$ cat src/rtl/regfile_pkg.sv
// Shared constants and types for the register file with busy scoreboard.
// Optional hardwired-zero register is enabled by defining REGFILE_ZERO_REG_EN.
package regfile_pkg;

    localparam int unsigned DATA_W_DEF = 16;
    localparam int unsigned DEPTH_DEF  = 8;
    localparam int unsigned ADDR_W_DEF = $clog2(DEPTH_DEF);

    typedef logic [ADDR_W_DEF-1:0] reg_idx_t;

    localparam reg_idx_t REG_ZERO = {ADDR_W_DEF{1'b0}};

endpackage

$ cat src/rtl/regfile_scoreboard.sv
// Per-register busy bits: set at issue, cleared at writeback, with lookups for
// both read ports. REGFILE_ZERO_REG_EN keeps register 0 permanently not busy.
module regfile_scoreboard
    import regfile_pkg::*;
#(
    parameter int DEPTH  = DEPTH_DEF,
    parameter int ADDR_W = $clog2(DEPTH),
    parameter int BYPASS = 1
) (
    input  logic              clk,
    input  logic              rst_n,
    input  logic              wr_en,
    input  logic [ADDR_W-1:0] wr_addr,
    input  logic              issue_en,
    input  logic [ADDR_W-1:0] issue_dst,
    input  logic [ADDR_W-1:0] rd_addr_a,
    input  logic [ADDR_W-1:0] rd_addr_b,
    output logic              busy_a,
    output logic              busy_b,
    output logic              any_busy
);

    logic [DEPTH-1:0] busy_r;
    logic [DEPTH-1:0] busy_nxt_s;
    logic             issue_ok_s;

    // Qualify issue: with a hardwired zero register, issuing to r0 never creates a producer
    always_comb begin
`ifdef REGFILE_ZERO_REG_EN
        issue_ok_s = issue_en && (issue_dst != ADDR_W'(REG_ZERO));
`else
        issue_ok_s = issue_en;
`endif
    end

    // Next busy vector: writeback clears, issue sets, set wins on the same index
    always_comb begin
        busy_nxt_s = busy_r;
        for (int i = 0; i < DEPTH; i++) begin
            busy_nxt_s[i] = (issue_ok_s && (issue_dst == ADDR_W'(i))) ||
                            (busy_r[i] && !(wr_en && (wr_addr == ADDR_W'(i))));
        end
    end

    // Busy bit storage
    always_ff @(posedge clk or negedge rst_n) begin
        if (!rst_n) begin
            busy_r <= {DEPTH{1'b0}};
        end else begin
            busy_r <= busy_nxt_s;
        end
    end

    // A same-cycle writeback hides the busy bit unless a new producer issues to the same index
    function automatic logic busy_view(input logic [ADDR_W-1:0] addr,
                                       input logic [DEPTH-1:0]  bits,
                                       input logic              we,
                                       input logic [ADDR_W-1:0] wa,
                                       input logic              ie,
                                       input logic [ADDR_W-1:0] id);
        logic b;
        b = bits[addr];
        if ((BYPASS != 0) && we && (wa == addr) && !(ie && (id == addr))) begin
            b = 1'b0;
        end else begin
            b = bits[addr];
        end
`ifdef REGFILE_ZERO_REG_EN
        if (addr == ADDR_W'(REG_ZERO)) begin
            b = 1'b0;
        end else begin
            b = b;
        end
`endif
        return b;
    endfunction

    // Read-port lookups and drain indicator
    always_comb begin
        busy_a   = busy_view(rd_addr_a, busy_r, wr_en, wr_addr, issue_en, issue_dst);
        busy_b   = busy_view(rd_addr_b, busy_r, wr_en, wr_addr, issue_en, issue_dst);
        any_busy = |busy_r;
    end

endmodule

$ cat src/rtl/regfile_sb.sv
// Register file (two async reads, one sync write, optional bypass) with a busy
// scoreboard for RAW hazard detection. REGFILE_ZERO_REG_EN hardwires register 0.
module regfile_sb
    import regfile_pkg::*;
#(
    parameter int DATA_W = DATA_W_DEF,
    parameter int DEPTH  = DEPTH_DEF,
    parameter int ADDR_W = $clog2(DEPTH),
    parameter int BYPASS = 1
) (
    input  logic              clk,
    input  logic              rst_n,
    input  logic [ADDR_W-1:0] rd_addr_a,
    input  logic [ADDR_W-1:0] rd_addr_b,
    output logic [DATA_W-1:0] rd_data_a,
    output logic [DATA_W-1:0] rd_data_b,
    output logic              busy_a,
    output logic              busy_b,
    input  logic              wr_en,
    input  logic [ADDR_W-1:0] wr_addr,
    input  logic [DATA_W-1:0] wr_data,
    input  logic              issue_en,
    input  logic [ADDR_W-1:0] issue_dst,
    output logic              any_busy
);

    logic [DATA_W-1:0] regs_r [DEPTH];
    logic              wr_ok_s;

    // Writes to a hardwired zero register are dropped and never forwarded
    always_comb begin
`ifdef REGFILE_ZERO_REG_EN
        wr_ok_s = wr_en && (wr_addr != ADDR_W'(REG_ZERO));
`else
        wr_ok_s = wr_en;
`endif
    end

    // Register array storage
    always_ff @(posedge clk or negedge rst_n) begin
        if (!rst_n) begin
            for (int i = 0; i < DEPTH; i++) begin
                regs_r[i] <= {DATA_W{1'b0}};
            end
        end else if (wr_ok_s) begin
            regs_r[wr_addr] <= wr_data;
        end
    end

    // Read port A with optional write forwarding
    always_comb begin
        rd_data_a = regs_r[rd_addr_a];
        if ((BYPASS != 0) && wr_ok_s && (wr_addr == rd_addr_a)) begin
            rd_data_a = wr_data;
        end else begin
            rd_data_a = regs_r[rd_addr_a];
        end
`ifdef REGFILE_ZERO_REG_EN
        if (rd_addr_a == ADDR_W'(REG_ZERO)) begin
            rd_data_a = {DATA_W{1'b0}};
        end else begin
            rd_data_a = rd_data_a;
        end
`endif
    end

    // Read port B with optional write forwarding
    always_comb begin
        rd_data_b = regs_r[rd_addr_b];
        if ((BYPASS != 0) && wr_ok_s && (wr_addr == rd_addr_b)) begin
            rd_data_b = wr_data;
        end else begin
            rd_data_b = regs_r[rd_addr_b];
        end
`ifdef REGFILE_ZERO_REG_EN
        if (rd_addr_b == ADDR_W'(REG_ZERO)) begin
            rd_data_b = {DATA_W{1'b0}};
        end else begin
            rd_data_b = rd_data_b;
        end
`endif
    end

    regfile_scoreboard #(
        .DEPTH  (DEPTH),
        .ADDR_W (ADDR_W),
        .BYPASS (BYPASS)
    ) u_scoreboard (
        .clk       (clk),
        .rst_n     (rst_n),
        .wr_en     (wr_en),
        .wr_addr   (wr_addr),
        .issue_en  (issue_en),
        .issue_dst (issue_dst),
        .rd_addr_a (rd_addr_a),
        .rd_addr_b (rd_addr_b),
        .busy_a    (busy_a),
        .busy_b    (busy_b),
        .any_busy  (any_busy)
    );

endmodule
$ cat config.mk
export PLATFORM = asap7
export DESIGN_NAME = regfile_sb
export DESIGN_NICKNAME = d
export VERILOG_FILES = /design/src/rtl/regfile_pkg.sv /design/src/rtl/regfile_scoreboard.sv /design/src/rtl/regfile_sb.sv
export SDC_FILE = /design/constraint.sdc
export NUM_CORES = 1
export LEC_CHECK = 0
export BUFFER_PORTS_ARGS = -buffer_cell BUFx2_ASAP7_75t_R
export CORE_MARGIN = 1
export CORE_UTILIZATION = 51
export CORNER = BC
export CTS_CLUSTER_SIZE = 24
export DETAILED_ROUTE_END_ITERATION = 16
export PLACE_DENSITY = 0.76
export SLEW_MARGIN = 30
export SYNTH_ARGS = -nofsm -noshare
export SYNTH_HDL_FRONTEND = slang
export SYNTH_SLANG_ARGS = --single-unit
$ cat constraint.sdc
# times in ps, capacitances in fF
create_clock -name clk -period 190 [get_ports clk]
set_input_delay 38 -clock clk [delete_from_list [all_inputs] [get_ports clk]]
set_output_delay 38 -clock clk [all_outputs]
set_load 10 [all_outputs]
==> results of run 1 <==
## Yosys cell counts
library cell  instances  area (sq um)
AND5x1                1         0.117
NAND3x2               2         0.583
AO21x1               31          2.71
OA211x2             138          16.1
BUFx6f               11          1.60
AND4x2                2         0.233
AO32x1                8         0.933
AND4x1                5         0.510
XNOR2x1               6          1.05
NAND2x1             234          20.5
NOR2x1               31          2.71
TIEHIx1               1        0.0437
INVx2                 1        0.0583
XNOR2x2               6         0.962
OA21x2               97          9.90
AND2x2               36          3.15
BUFx3                24          2.10
OR3x1                71          6.21
AO31x2               32          7.46
BUFx2                69          5.03
OR4x1                 3         0.306
DFFASRHQNx1         136          51.6
BUFx4f                3         0.350
INVx1               119          5.21
## per-stage QoR
stage / worst slack [ps] / cells / instance area [sq um]
3_3_place_gp: -44.0 / 1369 / 155
2_1_floorplan: -16.7 / 1202 / 147
6_report: -64.8 / 1495 / 171
3_5_place_dp: -44.9 / 1369 / 155
4_1_cts: -65.2 / 1465 / 168
5_1_grt: -71.0 / 1495 / 171
## worst max-delay path: cells and delay by family (launching register included)
| kind | cells | cell delay [ps] |
|---|---|---|
| and+or+nand+nor | 2 | 29 |
| DFF | 1 | 54 |
| AOI/OAI and AO/OA | 2 | 53 |
| buffers and inverters | 1 | 17 |
## worst paths after layout
kind                                           to  slack [ps]  cells past startpoint
max                                        busy_a         -65                      5
min in group asynchronous              regs_r[40]           5                      3
min reg2reg                           regs_r[118]          49                      2
min                                   regs_r[110]           3                      2
max in group asynchronous  u_scoreboard.busy_r[2]         152                      3
max reg2reg                             regs_r[4]          64                      5
## power by group
| group | internal (mW) | switching (mW) |
|---|---|---|
| Combinational | 0.952 | 0.785 |
| Sequential | 1.26 | 0.233 |
| Clock | 0.613 | 0.492 |
| Total | 2.83 | 1.51 |
## cell usage in the layout, fill, tap and decap left out, types with 5 or more instances in the layout
cell	n
AND2x2	33
OR3x1	71
AO31x2	32
NAND2x1	234
BUFx3	137
XNOR2x2	6
OA211x2	138
XNOR2x1	6
OA21x2	97
DFFASRHQNx1	136
BUFx2	41
AND4x1	5
INVx1	119
TIEHIx1	136
NOR2x1	31
AO21x1	31
BUFx10	16
BUFx6f	72
AO32x1	8
## sequential cells by signal, summed over array words and instances (netlist names)
register and flops:
regs_r 128, u_scoreboard.busy_r 8
## routing by layer
metal  global-route usage (%)  wire length, um
M4                       3.21              508
M5                       2.30               58
M2                       29.3             1180
M6                          0                0
M3                       24.3             1710
M7                          0                0
## cells by family (layout without fill, tap and decap cells)
| kind of cell | count (synthesis) | after routing | share of synthesized area (%) |
|---|---|---|---|
| AOI/OAI and AO/OA | 306 | 306 | 26.6 |
| other | 1 | 136 | 0.0314 |
| and+or+nand+nor | 385 | 385 | 24.6 |
| DFF | 136 | 136 | 37.0 |
| buffers and inverters | 227 | 400 | 10.3 |
| xor gates and xnor gates | 12 | 12 | 1.44 |
## what timing repair did
action | CTS | global route
gates resized for setup | 105 | 0
cloned | 0 | 0
hold endpoints to repair | 26 | 27
hold buffers | 6 | 6
endpoints found under the setup margin | 35 | 35
setup buffers | 59 | 24
pin swaps | 160 | 59
## final cells by class
type / count / area (sq um)
fillers: 1405 / 96.2
multi-input cells: 703 / 73.6
flip-flops and latches: 136 / 51.6
repair buffers: 249 / 25.4
tie cells: 136 / 5.95
inverters: 120 / 5.26
clock buffers: 20 / 3.91
well taps: 120 / 3.50
clock inverters: 11 / 1.47
==> flow_summary.yaml, run 1 <==
sta:
  fmax_mhz: 3930
  worst_slack_ps: -64.8
  tightest_slew_ps: 73.0
  hold_viol_final: 0
  finalCriticalPeriod_ps: 255
  finalSetupViolCount: 35
  finClkSkew_ps: 0
  finalCritPeriodShare_pct: 134
  grt_setup_unrepaired: "yes"
  drv_slew: 0
  worst_hold_slack_ps: 3.06
  max_slew_margin_pct: 77.2
  timing.setup.tns_ps: -1864
logic_synthesis:
  ys_types: 24
  yosys_register_bits: 136
  yosysWarningCount: 1
  syn_area_sq_um: 139
  syn_inst: 1067
  syn_avg_cell_area_sq_um: 0.131
  ys_seq_area_share_pct: 37.0
routing:
  wl_per_cell_um: 2.31
  wl_um: 3460
  avgViaCountPerCell: 7.30
  ant_nets: 0
  routed-via-count: 10900
  firstDrtPassIters: 4
  drt_iter0_markers: 348
  drcViolationCount: 0
setup_path:
  slowest_delay_ps: 54
  startpoint_type: "flop"
  r2r-start: "regs_r[4]"
  cp_cell_sequence: "NAND2x1 > OA211x2 > OR3x1 > OA211x2 > BUFx6f"
  critPathMaxFanout: 4
  path_class: "reg2out"
  crit_slowest_cell: "DFFASRHQNx1"
  worstSetupEndpointType: "primary output"
  crit_path_frequent_cell: "OA211x2"
  crit_required_ps: 152
  cp_data_arrival_time_ps: 217
  crit_start: "u_scoreboard.busy_r[3]"
die:
  fp.dieArea_sq_um: 343
  start_util_pct: 52.2
  die_w_um: 18.5
  ios: 67
  rows: 60
  core_area_sq_um: 267
  die_h_um: 18.5
job:
  drv_cap: 0
clock_network:
  cts_made_buffers: 17
  clk_latency_ps: 62
  cts.sinks: 136
  cts.path.max_buffers: 2
  cts-root-buf: "BUFx4"
  cts_tree: "done"
  htree_levels: 4
  clk_pin_slew_ps: 13
final_layout:
  utilization_pct: 64.0
  drive_gt1_share_pct: 43.2
  diodes: 0
  syn2layout_area_growth_pct: 22.4
  layout.nets: 1395
global_route:
  grt_pass1_wl_um: 5250
  grt_use_total_pct: 12.1
  grt_max_degree: 47
  gr-total-overflow: 0
  grt_pass1_vias: 9632
placement:
  gp_congestion: 0.581
  io_buffers: 66
  dp_hpwl_um: 2410
worst_hold_path:
  worst_hold_path_type: "in2reg"
  hold_path_startpoint: "wr_data[14]"
power:
  powerDensity_nw_per_um2: 25400
  leakage_nw: 98.7
  design_power_total_mw: 4.33
  vdd_drop_max_mv: 10.2
outcome:
  status: "finished, violations left"
  failed_checks: "negative setup slack"
No activity file was read; power rests on OpenSTA's default activity.
==> run 2, diff against run 1 <==
HOLD_SLACK_MARGIN = 8.0   (was unset)
==> run 2 against run 1 <==
Global-route usage increased by 0.062 points. Clock skew unchanged. Critical endpoint unchanged. Sequential cell count unchanged. Routed wire length increased by 0.55%. The run still ends with negative setup slack unresolved. Sequential share of layout area decreased by 0.11 points. Sequential power about the same.
==> flow_summary.yaml, run 2 (synthesized netlist as in run 1, its figures left out) <==
sta:
  timing.setup.tns_ps: -1875
  finalCritPeriodShare_pct: 134
  grt_setup_unrepaired: "yes"
  hold_viol_final: 0
  worst_hold_slack_ps: 9.91
  tightest_slew_ps: 75.1
  worst_slack_ps: -64.5
  max_slew_margin_pct: 76.5
  finalSetupViolCount: 35
  finalCriticalPeriod_ps: 255
  fmax_mhz: 3930
  finClkSkew_ps: 0
  drv_slew: 0
global_route:
  grt_use_total_pct: 12.1
  grt_max_degree: 47
  gr-total-overflow: 0
  grt_pass1_vias: 9648
  grt_pass1_wl_um: 5270
clock_network:
  cts.sinks: 136
  cts-root-buf: "BUFx4"
  clk_latency_ps: 63
  clk_pin_slew_ps: 18
  cts_made_buffers: 17
  cts.path.max_buffers: 2
  cts_tree: "done"
  htree_levels: 4
die:
  start_util_pct: 52.2
  fp.dieArea_sq_um: 343
  rows: 60
  ios: 67
  die_w_um: 18.5
  core_area_sq_um: 267
  die_h_um: 18.5
final_layout:
  utilization_pct: 64.2
  drive_gt1_share_pct: 43.5
  fin_cells: 1503
  diodes: 0
  largest_reg_flops: 128
  final_area_sq_um: 171
  fillers: 1396
  top_register: "regs_r"
  top_regs: "regs_r (128), u_scoreboard.busy_r (8)"
  final_cell_mix: "NAND2x1 (234), OA211x2 (138), BUFx3 (138)"
  layout_commonest_cell: "NAND2x1"
  layout.nets: 1403
  syn2layout_area_growth_pct: 22.9
power:
  powerDensity_nw_per_um2: 25400
  leakage_nw: 99.1
  vdd_drop_max_mv: 10.4
  design_power_total_mw: 4.34
routing:
  firstDrtPassIters: 4
  drt-m2-wl_um: 1190
  drcViolationCount: 0
  wl_m3_um: 1720
  routed-via-count: 11000
  ant_nets: 0
  route.m4.wl_um: 513
  wl_per_cell_um: 2.31
  drt_iter0_markers: 353
  avgViaCountPerCell: 7.35
  wl_um: 3480
setup_path:
  startpoint_type: "flop"
  worstSetupEndpointType: "primary output"
  path_class: "reg2out"
  cp_data_arrival_time_ps: 217
  crit_required_ps: 152
  critPathMaxFanout: 4
job:
  drv_cap: 0
outcome:
  status: "finished, violations left"
  failed_checks: "negative setup slack"
placement:
  io_buffers: 66
  post-place-cells: 1369
  dp_hpwl_um: 2410
  gp_congestion: 0.581
  placed_area_sq_um: 155
  preCtsSetupSlack_ps: -44.9
worst_hold_path:
  worst_hold_path_type: "in2reg"
[run 2: final timing paths]
path                       cells past startpoint  slack [ps]                endpoint              startpoint
max                                            5         -65                  busy_a  u_scoreboard.busy_r[3]
max in group asynchronous                      4         140  u_scoreboard.busy_r[0]                   rst_n
min reg2reg                                    2          49              regs_r[55]              regs_r[55]
min                                            3          10              regs_r[40]              wr_data[8]
min in group asynchronous                      4          15              regs_r[40]                   rst_n
max reg2reg                                    5          63               regs_r[4]               regs_r[4]
[run 2: layout make-up]
cell class                 instances  area (sq um)  area share [%]
multi-input combinational        703          73.6            43.0
sequential                       136          51.6            30.1
timing repair buffer             257          26.0            15.2
tie                              136          5.95            3.47
inverter                         120          5.26            3.07
clock buffer                      20          3.91            2.28
tap                              120          3.50            2.04
clock inverter                    11          1.47           0.860
[run 2: where the power goes]
group          switching, mW  internal [mW]
clock network          0.492          0.614
registers              0.233           1.26
logic                  0.788          0.957
[run 2: what timing repair did]
item / 4_1_cts / 5_1_grt
endpoints found under the setup margin: 35 / 35
gates resized for setup: 105 / 0
cloned: 0 / 0
hold buffers: 15 / 4
pin swaps: 160 / 66
hold endpoints to repair: 107 / 21
setup buffers: 59 / 25
[run 2: metal layers]
layer,GRT usage (%),share of wire (%)
M2,29.8,34
M3,24.5,50
M4,2.77,15
M5,2.24,1.5
M6,0,0
M7,0,0
[run 2: worst max-delay path, stage by stage, from the launching register on]
cell and delay (ps):
DFFASRHQNx1 54, NAND2x1 9, OA211x2 26, OR3x1 20, OA211x2 27, BUFx6f 17
==> run 3, diff against run 2 <==
MAX_ROUTING_LAYER = M5   (was unset)
SKIP_LAST_GASP = 1   (was unset)
==> run 3 against run 2 <==
The run still ends with negative setup slack unresolved. Die area is the same. Count of clock-buffer cells in the layout is 2 lower. Global-route usage is 3.8 points higher. Maximum frequency is essentially flat. Clock skew stayed put. Largest power group unchanged. Routed wire length up 0.12%. Utilization rose by 0.20 points. Non-clock buffer count grew 2.
==> flow_summary.yaml, run 3 (synthesized netlist as in run 1, its figures left out) <==
routing:
  routed-via-count: 11100
  drcViolationCount: 0
  wl_m3_um: 1730
  firstDrtPassIters: 4
  ant_nets: 0
  wl_per_cell_um: 2.31
  route.m4.wl_um: 482
  drt-m2-wl_um: 1240
  wl_um: 3480
  avgViaCountPerCell: 7.37
  drt_iter0_markers: 375
final_layout:
  largest_reg_flops: 128
  drive_gt1_share_pct: 43.7
  diodes: 0
  final_cell_mix: "NAND2x1 (234), BUFx3 (145), OA211x2 (138)"
  utilization_pct: 64.4
  top_regs: "regs_r (128), u_scoreboard.busy_r (8)"
  syn2layout_area_growth_pct: 23.3
  fillers: 1344
  layout.nets: 1405
  layout_commonest_cell: "NAND2x1"
  top_register: "regs_r"
sta:
  finalCritPeriodShare_pct: 134
  finalCriticalPeriod_ps: 255
  tightest_slew_ps: 96.2
  finClkSkew_ps: 0
  worst_slack_ps: -64.6
  timing.setup.tns_ps: -1898
  finalSetupViolCount: 35
  max_slew_margin_pct: 69.9
  drv_slew: 0
  hold_viol_final: 0
  grt_setup_unrepaired: "yes"
  fmax_mhz: 3930
die:
  die_w_um: 18.5
  start_util_pct: 52.2
  ios: 67
  core_area_sq_um: 267
  rows: 60
  die_h_um: 18.5
  fp.dieArea_sq_um: 343
power:
  design_power_total_mw: 4.34
  powerDensity_nw_per_um2: 25200
  vdd_drop_max_mv: 11.2
  leakage_nw: 99.3
outcome:
  status: "finished, violations left"
  failed_checks: "negative setup slack"
placement:
  io_buffers: 66
  dp_hpwl_um: 2380
  gp_congestion: 0.628
global_route:
  grt_max_degree: 42
  gr-total-overflow: 0
  grt_pass1_vias: 10000
  grt_use_total_pct: 16.0
  grt_pass1_wl_um: 5360
clock_network:
  clk_latency_ps: 63
  clk_pin_slew_ps: 14
  cts.path.max_buffers: 2
  cts_tree: "done"
  htree_levels: 4
  cts_made_buffers: 17
  cts.sinks: 136
  cts-root-buf: "BUFx4"
setup_path:
  startpoint_type: "flop"
  path_class: "reg2out"
  cp_data_arrival_time_ps: 217
  critPathMaxFanout: 4
  crit_required_ps: 152
  worstSetupEndpointType: "primary output"
worst_hold_path:
  worst_hold_path_type: "in2reg"
job:
  drv_cap: 0
## run 3: changes by cell type in the layout (fill, tap and decap cells not counted)
cell / change
INVx4: -2
BUFx12: -2
INVx3: +2
CKINVDCx6p67: +1
BUFx6f: -7
INVx2: +1
INVx1: -1
BUFx3: +7
INVx5: +2
BUFx24: +2
## run 3: report_power, final
part           switching, mW  leakage [nW]  internal (mW)  total (mW)
combinational          0.792          78.4          0.970        1.76
sequential             0.228          16.6           1.26        1.49
clock                  0.529          4.32          0.558        1.09
total                   1.55          99.3           2.79        4.34
## run 3: stage by stage
step                setup slack [ps]  cells  hold slack (ps)  area (sq um)
global route                   -70.4   1506             8.74           172
CTS                            -64.8   1487             9.09           170
floorplan                      -16.7   1202             21.1           147
detailed placement             -45.9   1365             47.8           155
global placement               -46.1   1365             47.8           155
finish                         -64.6   1506             10.7           172
## run 3: layout make-up
type	count	area (sq um)	share of cell area, %
clock buffer	18	3.44	2.00
clock inverter	14	2.00	1.16
inverter	120	5.28	3.07
multi-input combinational	703	73.6	42.8
sequential	136	51.6	30.0
tap	120	3.50	2.04
tie	136	5.95	3.46
timing repair buffer	259	26.5	15.4
## run 3: path summary, 6_finish.rpt
check / endpoint / from / slack (ps) / cells past startpoint
max: busy_b / u_scoreboard.busy_r[7] / -65 / 5
min: regs_r[69] / wr_data[5] / 11 / 3
max in group asynchronous: regs_r[14] / rst_n / 127 / 4
min reg2reg: regs_r[49] / regs_r[49] / 48 / 2
max reg2reg: regs_r[26] / regs_r[26] / 72 / 4
min in group asynchronous: regs_r[29] / rst_n / 18 / 4
## run 3: critical path: stages, from the launching register on
cell and delay (ps):
DFFASRHQNx1 52, NAND2x1 8, OA211x2 25, OR3x1 21, OA211x2 29, BUFx6f 17
## run 3: what timing repair did
item / 4_1_cts / 5_1_grt
setup buffers: 72 / 18
hold endpoints to repair: 125 / 2
pin swaps: 189 / 72
hold buffers: 18 / 1
setup endpoints to repair: 35 / 35
resized for setup: 105 / 1
## run 3: layer usage
metal / vias to the layer above / GRT usage (%) / share of wire, %
M1: 4035 / - / -
M2: 6194 / 30.0 / 36
M3: 840 / 25.1 / 50
M4: 35 / 3.19 / 14
M5: 0 / 1.60 / 0.86
M6: 0 / - / 0
M7: - / - / 0
